### config.mk
export PLATFORM = ihp-sg13g2
export DESIGN_NAME = proc_control_flat
export DESIGN_NICKNAME = d
export VERILOG_FILES = /design/src/rtl/proc_control_pkg.sv /design/src/rtl/proc_control_if.sv /design/src/rtl/proc_control_reg_dec.sv /design/src/rtl/proc_control.sv /design/src/flat_wrapper.sv
export SDC_FILE = /design/constraint.sdc
export NUM_CORES = 1
export LEC_CHECK = 0
export ABC_CLOCK_PERIOD_IN_PS = 2100
export BUFFER_PORTS_ARGS = -buffer_cell sg13g2_buf_2
export CAP_MARGIN = 20
export CORE_AREA = 30 30 93 96
export DETAILED_ROUTE_END_ITERATION = 12
export DIE_AREA = 0 0 123 126
export GPL_TIMING_DRIVEN = 0
export PLACE_DENSITY = 0.71
export SYNTH_ARGS = -nofsm -noshare
export SYNTH_HDL_FRONTEND = slang
export SYNTH_SLANG_ARGS = --single-unit
### constraint.sdc
create_clock -name CLKb -period 2.1 [get_ports CLKb]
set_clock_uncertainty 0.1 [all_clocks]
set_input_delay 0 -clock CLKb [delete_from_list [all_inputs] [get_ports CLKb]]
set_output_delay 0 -clock CLKb [all_outputs]
set_load 0.02 [all_outputs]
### src/rtl/proc_control_pkg.sv
// rtl/proc_control_pkg.sv - opcodes, IR field positions and timestep constants for proc_control
package proc_control_pkg;

    localparam int IR_W = 9;
    localparam int NREG = 8;

    // Instruction format III XXX YYY
    localparam int OP_MSB = 8;
    localparam int OP_LSB = 6;
    localparam int RX_MSB = 5;
    localparam int RX_LSB = 3;
    localparam int RY_MSB = 2;
    localparam int RY_LSB = 0;

    typedef enum logic [2:0] {
        OP_MV   = 3'b000,
        OP_MVI  = 3'b001,
        OP_ADD  = 3'b010,
        OP_SUB  = 3'b011,
        OP_MVNZ = 3'b100
    } opcode_t;

    localparam logic [1:0] T0 = 2'd0;
    localparam logic [1:0] T1 = 2'd1;
    localparam logic [1:0] T2 = 2'd2;
    localparam logic [1:0] T3 = 2'd3;

endpackage

### src/rtl/proc_control_if.sv
// rtl/proc_control_if.sv - control-unit bus: instruction/timestep inputs and datapath strobes
interface proc_control_if #(
    parameter int IR_W = 9,
    parameter int NREG = 8
);
    logic            Run;
    logic [IR_W-1:0] DIN;
    logic [1:0]      CNT;
    logic            Gnz;
    logic            CNT_CLR;
    logic            IRin;
    logic [NREG-1:0] Rin;
    logic [NREG-1:0] Rout;
    logic            DINout;
    logic            Ain;
    logic            Gin;
    logic            Gout;
    logic            AddSub;
    logic            Done;
    logic            Busy;
    logic            Err;

    modport master (
        output Run, DIN, CNT, Gnz,
        input  CNT_CLR, IRin, Rin, Rout, DINout, Ain, Gin, Gout, AddSub, Done, Busy, Err
    );

    modport slave (
        input  Run, DIN, CNT, Gnz,
        output CNT_CLR, IRin, Rin, Rout, DINout, Ain, Gin, Gout, AddSub, Done, Busy, Err
    );
endinterface

### src/rtl/proc_control_reg_dec.sv
// rtl/proc_control_reg_dec.sv - 3-to-NREG one-hot register decoder with enable
module reg_dec #(
    parameter int NREG = 8
) (
    input  logic            en,
    input  logic [2:0]      sel,
    output logic [NREG-1:0] onehot
);

    // Select lines beyond the register count decode to all-zero
    always_comb begin
        onehot = '0;
        if (en && (int'(sel) < NREG)) onehot[sel] = 1'b1;
    end

endmodule

### src/rtl/proc_control.sv
// rtl/proc_control.sv - multi-cycle processor control unit; CTRL_MVNZ_EN enables the mvnz opcode
module proc_control
    import proc_control_pkg::*;
#(
    parameter int IR_W = proc_control_pkg::IR_W,
    parameter int NREG = proc_control_pkg::NREG
) (
    input  logic          CLKb,
    input  logic          CLR,
    proc_control_if.slave bus
);

    logic [IR_W-1:0] ir;
    logic            busy;
    logic            err;
    logic [2:0]      op;
    logic            rin_en;
    logic            rout_en;
    logic            rout_sel_y;
    logic            undef_op;
    logic [2:0]      rout_idx;
    logic            is_arith;

    assign op         = ir[OP_MSB:OP_LSB];
    assign is_arith   = (op == OP_ADD) || (op == OP_SUB);
    assign rout_idx   = rout_sel_y ? ir[RY_MSB:RY_LSB] : ir[RX_MSB:RX_LSB];

`ifndef CTRL_MVNZ_EN
    logic unused_gnz;
    assign unused_gnz = bus.Gnz;
`endif

    // Strobe decode from IR and timestep; everything is held low while CLR is asserted
    always_comb begin
        rin_en      = 1'b0;
        rout_en     = 1'b0;
        rout_sel_y  = 1'b0;
        undef_op    = 1'b0;
        bus.DINout  = 1'b0;
        bus.Ain     = 1'b0;
        bus.Gin     = 1'b0;
        bus.Gout    = 1'b0;
        bus.AddSub  = 1'b0;
        bus.Done    = 1'b0;
        if (!CLR) begin
            case (bus.CNT)
                T1: begin
                    case (op)
                        OP_MV: begin
                            rout_en    = 1'b1;
                            rout_sel_y = 1'b1;
                            rin_en     = 1'b1;
                            bus.Done   = 1'b1;
                        end
                        OP_MVI: begin
                            bus.DINout = 1'b1;
                            rin_en     = 1'b1;
                            bus.Done   = 1'b1;
                        end
                        OP_ADD, OP_SUB: begin
                            rout_en    = 1'b1;
                            bus.Ain    = 1'b1;
                        end
`ifdef CTRL_MVNZ_EN
                        OP_MVNZ: begin
                            rout_en    = bus.Gnz;
                            rout_sel_y = 1'b1;
                            rin_en     = bus.Gnz;
                            bus.Done   = 1'b1;
                        end
`endif
                        default: begin
                            bus.Done   = 1'b1;
                            undef_op   = 1'b1;
                        end
                    endcase
                end
                T2: begin
                    if (is_arith) begin
                        rout_en    = 1'b1;
                        rout_sel_y = 1'b1;
                        bus.Gin    = 1'b1;
                        bus.AddSub = (op == OP_SUB);
                    end
                end
                T3: begin
                    // Single-step opcodes never reach T3; if one does, just finish it
                    bus.Done = 1'b1;
                    if (is_arith) begin
                        bus.Gout = 1'b1;
                        rin_en   = 1'b1;
                    end
                end
                default: ;
            endcase
        end
    end

    reg_dec #(.NREG(NREG)) u_rin_dec (
        .en     (rin_en),
        .sel    (ir[RX_MSB:RX_LSB]),
        .onehot (bus.Rin)
    );

    reg_dec #(.NREG(NREG)) u_rout_dec (
        .en     (rout_en),
        .sel    (rout_idx),
        .onehot (bus.Rout)
    );

    assign bus.IRin    = !CLR && bus.Run && (bus.CNT == T0);
    assign bus.CNT_CLR = CLR || bus.Done || ((bus.CNT == T0) && !bus.Run);
    assign bus.Busy    = busy;
    assign bus.Err     = err;

    // IR capture, busy tracking and sticky error, on the same edge as the timestep counter
    always_ff @(negedge CLKb or posedge CLR) begin
        if (CLR) begin
            ir   <= '0;
            busy <= 1'b0;
            err  <= 1'b0;
        end else begin
            if (bus.IRin) begin
                ir   <= bus.DIN;
                busy <= 1'b1;
            end else if (bus.Done) begin
                busy <= 1'b0;
            end
            if (undef_op) err <= 1'b1;
        end
    end

endmodule

### src/flat_wrapper.sv
// flat-port wrapper written by rule: the top's interface ports become plain ports
module proc_control_flat import proc_control_pkg::*;
#(
    parameter int IR_W = proc_control_pkg::IR_W,
    parameter int NREG = proc_control_pkg::NREG
)
  (CLKb, CLR, bus_Run, bus_DIN, bus_CNT, bus_Gnz, bus_CNT_CLR, bus_IRin, bus_Rin, bus_Rout, bus_DINout, bus_Ain, bus_Gin, bus_Gout, bus_AddSub, bus_Done, bus_Busy, bus_Err);
  proc_control_if #(.IR_W(IR_W), .NREG(NREG)) bus_i ();
  input  logic CLKb;
  input  logic CLR;
  input wire logic [$bits(bus_i.Run)-1:0] bus_Run;
  input wire logic [$bits(bus_i.DIN)-1:0] bus_DIN;
  input wire logic [$bits(bus_i.CNT)-1:0] bus_CNT;
  input wire logic [$bits(bus_i.Gnz)-1:0] bus_Gnz;
  output wire logic [$bits(bus_i.CNT_CLR)-1:0] bus_CNT_CLR;
  output wire logic [$bits(bus_i.IRin)-1:0] bus_IRin;
  output wire logic [$bits(bus_i.Rin)-1:0] bus_Rin;
  output wire logic [$bits(bus_i.Rout)-1:0] bus_Rout;
  output wire logic [$bits(bus_i.DINout)-1:0] bus_DINout;
  output wire logic [$bits(bus_i.Ain)-1:0] bus_Ain;
  output wire logic [$bits(bus_i.Gin)-1:0] bus_Gin;
  output wire logic [$bits(bus_i.Gout)-1:0] bus_Gout;
  output wire logic [$bits(bus_i.AddSub)-1:0] bus_AddSub;
  output wire logic [$bits(bus_i.Done)-1:0] bus_Done;
  output wire logic [$bits(bus_i.Busy)-1:0] bus_Busy;
  output wire logic [$bits(bus_i.Err)-1:0] bus_Err;
  assign bus_i.Run = bus_Run;
  assign bus_i.DIN = bus_DIN;
  assign bus_i.CNT = bus_CNT;
  assign bus_i.Gnz = bus_Gnz;
  assign bus_CNT_CLR = bus_i.CNT_CLR;
  assign bus_IRin = bus_i.IRin;
  assign bus_Rin = bus_i.Rin;
  assign bus_Rout = bus_i.Rout;
  assign bus_DINout = bus_i.DINout;
  assign bus_Ain = bus_i.Ain;
  assign bus_Gin = bus_i.Gin;
  assign bus_Gout = bus_i.Gout;
  assign bus_AddSub = bus_i.AddSub;
  assign bus_Done = bus_i.Done;
  assign bus_Busy = bus_i.Busy;
  assign bus_Err = bus_i.Err;
  proc_control #(.IR_W(IR_W), .NREG(NREG)) u_core (.CLKb(CLKb), .CLR(CLR), .bus(bus_i));
endmodule
Word level (Yosys, flattened, before mapping)
Index checks and enable logic that the tools add are counted.
- register bits after elaboration: 11
- bits in latches: 0
- bits in writable memories: 0
- ROM bits: 0
- input port bits: 15
- logic and storage cells: 68
- memories kept: 0
- $add $sub $neg: 0
- multiply operators: 0
- div/mod/pow operators: 0
- magnitude comparators: 4
- equality and inequality tests: 6
- shift operators: 0
- mux-type cells: 38
- bitwise gates (word level): 0
- reductions and logical operators: 17
- operators by type and width (kind ; count):
    2-to-1 mux 1 bit ; 29
    2-to-1 mux 8 bit ; 2
    < comparator 3 x 4 -> 1 bit (second input constant) ; 2
    one-hot mux 1 bit (2 select lines) ; 4
    demux 1 bit (select 3 bit) ; 2
    == test 3 x 2 -> 1 bit (second input constant) ; 2
    greater-or-equal comparator 3 x 1 -> 1 bit (second input constant) ; 2
    logical AND 1 bit ; 5
    == test 2 bit (second input constant) ; 2
    OR reduction 2 bit ; 2
    OR reduction 4 bit ; 1
    == test 3 x 1 -> 1 bit (second input constant) ; 1
    zero test 3 bit ; 1
    logical OR 1 bit ; 3
    2-to-1 mux 3 bit ; 1
    OR reduction 3 bit ; 1
    == test 2 x 1 -> 1 bit (second input constant) ; 1
    zero test 1 bit ; 2
    zero test 2 bit ; 1
    nonzero test 2 bit ; 1

Longest topological paths before layout
Gate-level depths: netlist of run 1.
- depth in word-level cells: 11
- depth in mapped cells: 6
- gate-level depth less buffers: 4

Modules after synthesis
A second synthesis of run 1 with hierarchy kept.
- cell total of the unflattened synthesis: 83
- area, all modules: 1313.6 µm²
- modules (own cells, without submodules) (module ; instances ; cells an instance ; area each (µm²) ; sequential area each (µm²)):
    proc_control ; 1 ; 57 ; 1074.1 ; 538.9
    reg_dec ; 2 ; 13 ; 119.8 ; 0.0

==> summary.md, run 1 <==
| Metric | Value |
|---|---|
| CP Class | `reg2out` |
| NetSw | `0.258 mW` |
| Worst slew pin tran | `~0.25 ns` |
| Leakage | `roughly 110 nW` |
| GRT Resource Usage Total | `0.0448` |
| # IOs | `41` |
| Post-route DRC violation count | `0` |
| Reg2reg path depth | `9` |
| Gate power share | `0.392` |
| Num rows | `17` |
| Synth Warn # | `1` |
| CORE AREA | `4010 um^2` |
| Critical Path End Type | `output port` |
| Total Neg Setup Slack | `-4.87 ns` |
| Chip height | `126 um` |
| Die span in x | `123 um` |
| Vias in the first global route | `roughly 1100` |
| Share of cells above drive strength 1 | `0.355` |
| Post-CTS Hold Fix Bufs | `0` |
| Final antenna-violating net count | `0` |
| Metal3 WL | `just over 2000 um` |
| Area grow syn2layout | `57.2%` |
| Switch share | `0.316` |
| Int Pwr | `0.557 mW` |
| Relative slew slack | `0.899` |
| Final Max Tran Viols | `0` |
| Area contributors post-synth | `dfrbpq_1 32%, mux2_1 9.7%, nor2_1 7.3%` |
| Metal2 Routed Length | `around 3100 um` |
| PortBufs | `39` |
| Min-Delay Path Depth | `1` |
| CTS HTree Levels | `1` |
| Vias/cell | `5.71` |
| CTS tree | `built` |
| Via count | `1204` |
| Clock latency on the worst-skew pair | `0.20 ns` |
| Status | `complete, but fails checks` |
| Clk sinks | `11` |
| Fin. Hold Viols | `0` |
| Root Buffer | `buf_2` |
| Unrepaired setup endpoints after global routing | `yes` |
| Share of the synthesized area in the top cell type | `0.321` |
| Clock transition at the registers of the reported paths | `0.03 ns` |
| First-pass GRT wire length | `7860 um` |
| Gate Count Post-Synth | `121` |
| Initial DRT Pass Iterations | `4` |
| Detailed Route WL | `5410 um` |
| Hpwl dp | `3900 um` |
| Commonest non-fill, non-tap cell in the layout | `buf_2` |
| Failing checks | `setup timing` |
| Initial antenna violation count | `0` |
| Min-Delay Path Class | `reg2reg` |
| Initial DRC Count | `85` |
| Largest net degree at the start of global routing | `9` |
| Syn Nets | `136` |
| GR Overflow Total | `0` |
| P per Cell Area | `308 nW/um^2` |
| Synthesized flop and latch total | `11` |
| Seq pwr share | `0.462` |
| Clock power share | `0.146` |
| Die ar. | `between 15000 and 20000 um^2` |
| Metal4 wire length | `about 280 um` |
| MaxCap Viol Count | `0` |
| Final setup fails | `18` |
| Cell Area, Placed | `2090 um^2` |
| Design area | `2640 um^2` |
| Average size of a mapped cell | `13.9 um^2` |
| Most frequent cells in the layout | `47 x buf_2, 27 x buf_1, 18 x inv_1` |
| CTS max path bufs | `2` |
| Critical Path Source Type | `register` |
| Worst IR drop on VDD | `3.27 mV` |
| Final WS setup | `-0.354 ns` |
| Pwr Total | `slightly above 0.8 mW` |
| Synth area leader | `dfrbpq_1` |
| Data required time of the worst path | `2.00 ns` |
| Mapped Area | `between 1500 and 2000 um^2` |
| Netlist cell types | `25` |
| Pins over their fanout limit | `0` |
| Arr. time, crit path | `about 2.4 ns` |
| Nets | `227` |
| Inserted Clock Buffers | `3` |
| Sequential area share after synthesis | `0.321` |
| Tap Cells | `0` |
| Initial core utilization | `0.419` |
| Max FO, Critical Path | `5` |
| WL/cell | `25.7 um` |
| Antenna diode count | `0` |
| Final RePlAce weighted congestion | `just over 0.5` |
per-stage QoR:
step,std cells,hold slack (ns),setup slack (ns),utilization
2_1_floorplan,121,0.0393,0.00542,-
6_report,211,0.187,-0.354,0.659
4_1_cts,202,0.188,-0.376,0.630
3_3_place_gp,160,0.179,-0.0692,0.507
3_5_place_dp,168,0.177,-0.295,0.522
5_1_grt,211,0.199,-0.451,0.659
power groups by stage:
stage	Sequential, mW	Clock, mW	Combinational, mW
after floorplan	0.370	0.0243	0.143
after global placement	0.375	0.0243	0.197
after detailed placement	0.377	0.0243	0.207
after CTS	0.377	0.119	0.281
after global routing	0.380	0.134	0.341
final	0.376	0.119	0.319
flip-flops by register name (all words and copies together), names as in the netlist:
signal           cells
u_core.bus.Busy      1
u_core.bus.Err       1
u_core.ir            9
synth_stat cells:
library cell / instances
dfrbpq_1: 11
nand3b_1: 1
and4_1: 1
nand2_1: 7
nand2b_2: 1
nor3_1: 3
and2_1: 3
a21o_1: 5
inv_1: 7
a21oi_1: 7
buf_1: 2
and3_1: 1
buf_8: 3
o21ai_1: 10
buf_2: 3
a221oi_1: 5
nor2b_1: 6
xnor2_1: 1
nor2_1: 17
nand2b_1: 4
or2_1: 2
nand4_1: 10
a22oi_1: 1
nor2_2: 1
mux2_1: 9
critical path, cell delays in order (launching register included):
cell	delay (ns)
dfrbpq_2	0.19
or2_1	0.12
o21ai_1	0.15
buf_8	0.12
buf_16	0.07
buf_1	0.10
nand4_1	0.12
a21oi_1	0.10
buf_2	0.12
cell type report:
cell class | instances | area, um^2
fill | 207 | 1370
multi-input combinational | 95 | 1030
timing repair buffer | 77 | 826
sequential | 11 | 544
buffer | 7 | 120
clock inverter | 12 | 65.3
inverter | 6 | 32.7
clock buffer | 3 | 27.2
kinds of logic after synthesis:
family / count (synthesis) / share of synthesized area
buf+inv: 15 / 0.0896
compound gates: 28 / 0.179
simple gates: 57 / 0.305
mux: 9 / 0.0972
flops: 11 / 0.321
xor+xnor: 1 / 0.00864
worst paths after layout:
kind	start	end	slack, ns
hold / removal	u_core.bus.Err	u_core.bus.Err	0.19
max in group asynchronous	CLR	u_core.ir[0]	0.65
setup reg to reg	u_core.ir[7]	u_core.bus.Busy	0.96
setup / recovery	u_core.ir[7]	bus_Rout[0]	-0.35
hold reg to reg	u_core.bus.Err	u_core.bus.Err	0.19
min in group asynchronous	CLR	u_core.ir[2]	1.17
per-layer routing:
layer,vias up,global-route usage,part of all wire
Metal5,-,0,0
Metal4,0,0.000896,0.052
Metal3,55,0.0608,0.37
Metal2,531,0.126,0.57
Metal1,618,-,-
what timing repair did:
item / 4_1_cts / 5_1_grt
setup buffers: 24 / 13
pin swaps: 22 / 12
resized for setup: 30 / 7
endpoints found under the setup margin: 30 / 30
Power figures use the tool's default switching activity.
==> run 2, diff against run 1 <==
--- a/config.mk
+++ b/config.mk
@@ -13,6 +13,7 @@
 export DIE_AREA = 0 0 123 126
 export GPL_TIMING_DRIVEN = 0
 export PLACE_DENSITY = 0.71
+export REMOVE_ABC_BUFFERS = 1
 export SYNTH_ARGS = -nofsm -noshare
 export SYNTH_HDL_FRONTEND = slang
 export SYNTH_SLANG_ARGS = --single-unit
==> summary.md, run 2 (synthesized netlist as in run 1, its figures left out) <==
| Metric | Value |
|---|---|
| Commonest non-fill, non-tap cell in the layout | `buf_2` |
| Metal4 GRT Util | `0.00179 (+0.000896)` |
| Chip height | `126 um (unchanged)` |
| Hpwl dp | `3950 um (+1.2%)` |
| Vias in the first global route | `1129 (-0.18%)` |
| GRT Resource Usage Total | `0.0445 (-0.000387)` |
| Antenna diode count | `0 (unchanged)` |
| Pins over their fanout limit | `0 (unchanged)` |
| Worst slew pin tran | `0.239 ns (-0.0128 ns)` |
| Die span in x | `123 um (unchanged)` |
| CTS tree | `built` |
| Critical Path Source Type | `register` |
| Arr. time, crit path | `2.33 ns (-0.02 ns)` |
| Design area | `2320 um^2 (-12%)` |
| Largest net degree at the start of global routing | `9 (unchanged)` |
| # IOs | `41 (unchanged)` |
| Critical Path End Type | `output port` |
| Status | `complete, but fails checks` |
| Worst IR drop on VDD | `3.21 mV (-1.7%)` |
| Fill cells | `232 (+12%)` |
| Clock latency on the worst-skew pair | `0.21 ns (about the same)` |
| Post-CTS Hold Fix Bufs | `0 (unchanged)` |
| Share of cells above drive strength 1 | `0.303 (-0.0529)` |
| Initial antenna violation count | `0 (unchanged)` |
| Post-route DRC violation count | `0 (unchanged)` |
| Leakage | `119 nW (+11%)` |
| Initial core utilization | `0.419 (unchanged)` |
| Flip-flop count of the largest register, all copies and words added | `9 (unchanged)` |
| GRT busiest layer | `Metal2` |
| Pwr Total | `0.753 mW (-7.5%)` |
| Multi-input gate area | `1010 um^2 (-2.1%)` |
| Data required time of the worst path | `2.00 ns (about the same)` |
| Via count | `1170 (-2.8%)` |
| Clock transition at the registers of the reported paths | `0.03 ns (about the same)` |
| P per Cell Area | `325 nW/um^2 (+5.3%)` |
| Max FO, Critical Path | `5 (unchanged)` |
| Vias/cell | `6.00 (+5.1%)` |
| First-pass GRT wire length | `7690 um (-2.1%)` |
| Failing checks | `setup timing` |
| Final antenna-violating net count | `0 (unchanged)` |
| CP Class | `reg2out` |
| Final setup fails | `18 (unchanged)` |
| Die ar. | `15500 um^2 (unchanged)` |
| Metal2 Use GR | `0.122 (-0.00478)` |
| GR Overflow Total | `0 (unchanged)` |
| Area grow syn2layout | `38.1%` |
| Register Area | `543 um^2 (-0.33%)` |
| Detailed Route WL | `5090 um (-5.9%)` |
| Num rows | `17 (unchanged)` |
| Initial DRC Count | `88 (+3.5%)` |
| Initial DRT Pass Iterations | `4 (unchanged)` |
| Final Max Tran Viols | `0 (unchanged)` |
| Total Neg Setup Slack | `-3.61 ns (+1.25 ns)` |
| WL/cell | `26.1 um (+1.8%)` |
| Final RePlAce weighted congestion | `0.576 (+13%)` |
| Clk sinks | `11 (unchanged)` |
| CORE AREA | `4010 um^2 (unchanged)` |
| Fin. Hold Viols | `0 (unchanged)` |
| Cell Area, Placed | `2010 um^2 (-4.0%)` |
| GR Util Metal3 | `0.0624 (+0.00158)` |
| PortBufs | `39 (unchanged)` |
| CTS max path bufs | `2 (unchanged)` |
| Reg with most FFs | `u_core.ir` |
| Tap Cells | `0 (unchanged)` |
| Nets | `211 (-7.0%)` |
| Fin Hold WS | `0.184 ns (-0.00300 ns)` |
| Min-Delay Path Class | `reg2reg` |
| MaxCap Viol Count | `0 (unchanged)` |
| Inserted Clock Buffers | `3 (unchanged)` |
| Final WS setup | `-0.335 ns (+0.0195 ns)` |
| CTS HTree Levels | `1 (unchanged)` |
| Root Buffer | `buf_2` |
| Relative slew slack | `0.905 (+0.00510)` |
| Most frequent cells in the layout | `49 x buf_2, 19 x buf_1, 18 x inv_1` |
| Unrepaired setup endpoints after global routing | `yes` |
## run 2: worst paths after layout
check,start,endpoint,slack [ns],cells past startpoint
max,u_core.ir[7],bus_Rout[2],-0.33,8
min,u_core.bus.Err,u_core.bus.Err,0.18,1
max reg2reg,u_core.ir[7],u_core.bus.Busy,1.16,5
min reg2reg,u_core.bus.Err,u_core.bus.Err,0.18,1
max in group asynchronous,CLR,u_core.ir[8],0.63,3
min in group asynchronous,CLR,u_core.ir[4],1.19,3
## run 2: routing by layer
metal   vias up  routed length, um
Metal1      589                  -
Metal2      522               2600
Metal3       59               2110
Metal4        0                378
Metal5        -                  0
## run 2: cell type report
type,count,share of cell area
clock inverter,12,0.0281
clock buffer,3,0.0117
sequential,11,0.234
inverter,6,0.0141
multi-input combinational,95,0.433
timing repair buffer,68,0.279
## run 2: worst max-delay path, stage by stage (launching register included)
cell      delay (ns)
dfrbpq_2        0.21
buf_16          0.08
or2_1           0.11
o21ai_1         0.12
buf_2           0.14
buf_8           0.09
nand4_1         0.11
a21oi_1         0.10
buf_2           0.12
## run 2: where the power goes
group,switching [mW],internal [mW],total (mW)
sequential,0.0380,0.341,0.379
clock,0.0741,0.0462,0.120
combinational,0.129,0.126,0.254
## run 2: through the flow
stage | setup WS [ns] | utilization | std cells
floorplan | -0.204 | - | 113
global placement | -0.355 | 0.479 | 152
detailed placement | -0.489 | 0.501 | 164
CTS | -0.375 | 0.570 | 192
global route | -0.450 | 0.579 | 195
finish | -0.335 | 0.579 | 195
## run 2: timing repair
action,in CTS,in global routing
endpoints found under the setup margin,20,28
pin swaps,18,5
gates resized for setup,11,5
setup buffers,15,5
endpoints found under the hold margin,0,0
==> run 3, diff against run 2 <==
--- a/config.mk
+++ b/config.mk
@@ -5,7 +5,7 @@
 export SDC_FILE = /design/constraint.sdc
 export NUM_CORES = 1
 export LEC_CHECK = 0
-export ABC_CLOCK_PERIOD_IN_PS = 2100
+export ABC_CLOCK_PERIOD_IN_PS = 2900
 export BUFFER_PORTS_ARGS = -buffer_cell sg13g2_buf_2
 export CAP_MARGIN = 20
 export CORE_AREA = 30 30 93 96
==> constraint.sdc (replaced) <==
create_clock -name CLKb -period 2.9 [get_ports CLKb]
set_clock_uncertainty 0.1 [all_clocks]
set_input_delay 0 -clock CLKb [delete_from_list [all_inputs] [get_ports CLKb]]
set_output_delay 0 -clock CLKb [all_outputs]
set_load 0.02 [all_outputs]
==> summary.md, run 3 (synthesized netlist as in run 1, its figures left out) <==
| Metric | Value |
|---|---|
| Status | `finished clean` |
| Worst slew pin tran | `0.243 ns (+0.00412 ns)` |
| Die span in x | `123 um (unchanged)` |
| CTS tree | `built` |
| Hpwl dp | `3950 um (unchanged)` |
| WL/cell | `26.0 um (-0.61%)` |
| Initial DRT Pass Iterations | `4 (unchanged)` |
| Share of cells above drive strength 1 | `0.266 (-0.0366)` |
| Largest net degree at the start of global routing | `9 (unchanged)` |
| Final setup fails | `0 (-18)` |
| Area grow syn2layout | `31.5%` |
| Unrepaired setup endpoints after global routing | `yes` |
| Antenna diode count | `0 (unchanged)` |
| GRT Resource Usage Total | `0.0418 (-0.00264)` |
| CP Class | `reg2out` |
| Most frequent cells in the layout | `44 x buf_2, 18 x inv_1, 18 x buf_1` |
| Critical Path End Type | `output port` |
| # IOs | `41 (unchanged)` |
| P per Cell Area | `238 nW/um^2 (-27%)` |
| Initial antenna violation count | `0 (unchanged)` |
| Clock transition at the registers of the reported paths | `0.03 ns (about the same)` |
| Detailed Route WL | `4880 um (-4.2%)` |
| Design area | `2210 um^2 (-4.8%)` |
| Nets | `204 (-3.3%)` |
| Reg with most FFs | `u_core.ir` |
| GR Overflow Total | `0 (unchanged)` |
| Pins over their fanout limit | `0 (unchanged)` |
| Post-route DRC violation count | `0 (unchanged)` |
| Final Max Tran Viols | `0 (unchanged)` |
| Relative slew slack | `0.903 (-0.00164)` |
| Via count | `1122 (-4.1%)` |
| Root Buffer | `buf_2` |
| Max FO, Critical Path | `5 (unchanged)` |
| Inserted Clock Buffers | `3 (unchanged)` |
| Fin. Hold Viols | `0 (unchanged)` |
| Initial core utilization | `0.419 (unchanged)` |
| Die ar. | `15500 um^2 (unchanged)` |
| Vias in the first global route | `1071 (-5.1%)` |
| PortBufs | `39 (unchanged)` |
| Final antenna-violating net count | `0 (unchanged)` |
| Final core occ | `0.551 (-0.0276)` |
| Flip-flop count of the largest register, all copies and words added | `9 (unchanged)` |
| MaxCap Viol Count | `0 (unchanged)` |
| Data required time of the worst path | `2.80 ns (+0.80 ns)` |
| Clock latency on the worst-skew pair | `0.20 ns (about the same)` |
| Num rows | `17 (unchanged)` |
| CTS max path bufs | `2 (unchanged)` |
| Commonest non-fill, non-tap cell in the layout | `buf_2` |
| Multi-input gate area | `994 um^2 (-1.1%)` |
| Vias/cell | `5.97 (-0.53%)` |
| Tap Cells | `0 (unchanged)` |
| CTS HTree Levels | `1 (unchanged)` |
| Post-CTS Hold Fix Bufs | `0 (unchanged)` |
| Critical Path Source Type | `register` |
| Cell Area, Placed | `2010 um^2 (unchanged)` |
| First-pass GRT wire length | `7210 um (-6.3%)` |
| Worst IR drop on VDD | `2.76 mV (-14%)` |
| Leakage | `123 nW (+3.8%)` |
| Register Area | `541 um^2 (-0.33%)` |
| Initial DRC Count | `60 (-32%)` |
| CORE AREA | `4010 um^2 (unchanged)` |
| Final RePlAce weighted congestion | `0.576 (unchanged)` |
| Chip height | `126 um (unchanged)` |
| Clk sinks | `11 (unchanged)` |
| Min-Delay Path Class | `reg2reg` |
| Fill cells | `238 (+2.6%)` |
| Arr. time, crit path | `2.77 ns (+0.44 ns)` |
run 3: changes by cell type in the layout (fill, tap and decap cells not counted), sizes merged:
cell  before  now
buf       71   64
run 3: where the power goes:
part           internal [mW]  total (mW)  switching [mW]
Combinational         0.0775       0.165          0.0875
Sequential             0.246       0.273          0.0273
Clock                 0.0334      0.0865          0.0530
run 3: path summary, 6_finish.rpt:
check / startpoint / to / slack (ns) / depth (start not counted)
max in group asynchronous: CLR / u_core.bus.Err / 1.03 / 3
worst min register to register: u_core.bus.Err / u_core.bus.Err / 0.18 / 1
worst max register to register: u_core.ir[7] / u_core.bus.Busy / 2.04 / 4
min in group asynchronous: CLR / u_core.ir[4] / 1.59 / 3
worst max-delay path: u_core.ir[7] / bus_Rout[0] / 0.03 / 8
worst min-delay path: u_core.bus.Err / u_core.bus.Err / 0.18 / 1
run 3: layer usage:
| metal | global-route usage | up-vias | wire length [um] |
|---|---|---|---|
| Metal5 | 0 | - | 0 |
| Metal4 | 0.00179 | 0 | 287 |
| Metal3 | 0.0608 | 51 | 2050 |
| Metal2 | 0.111 | 498 | 2550 |
| Metal1 | - | 573 | - |
run 3: final cells by class:
| cell class | instances | area share |
|---|---|---|
| Clock buffer | 3 | 0.0123 |
| Multi-Input combinational cell | 95 | 0.450 |
| Sequential cell | 11 | 0.245 |
| Clock inverter | 12 | 0.0296 |
| Inverter | 6 | 0.0148 |
| Timing Repair Buffer | 61 | 0.249 |
run 3: stage by stage:
stage | power, mW | cells | hold WS (ns) | setup TNS [ns] | worst slack (ns)
2_1_floorplan | 0.377 | 113 | -0.00731 | 0 | 0.196
3_5_place_dp | 0.433 | 164 | 0.176 | -0.304 | -0.0886
6_report | 0.525 | 188 | 0.182 | 0 | 0.0345
5_1_grt | 0.556 | 188 | 0.195 | -0.248 | -0.0621
3_3_place_gp | 0.418 | 152 | 0.173 | 0 | 0.0453
4_1_cts | 0.510 | 180 | 0.185 | 0 | 0.0178
run 3: repair_timing:
action,in CTS,in global routing
pin swaps,3,11
endpoints found under the setup margin,8,8
resized for setup,4,2
setup buffers,3,8
run 3: worst max-delay path: stages (launching register included):
cell and delay, ns:
dfrbpq_2 0.21, buf_8 0.09, or2_1 0.12, o21ai_1 0.12
buf_2 0.14, buf_8 0.09, nand4_1 0.12, a21oi_1 0.11
buf_2 0.12
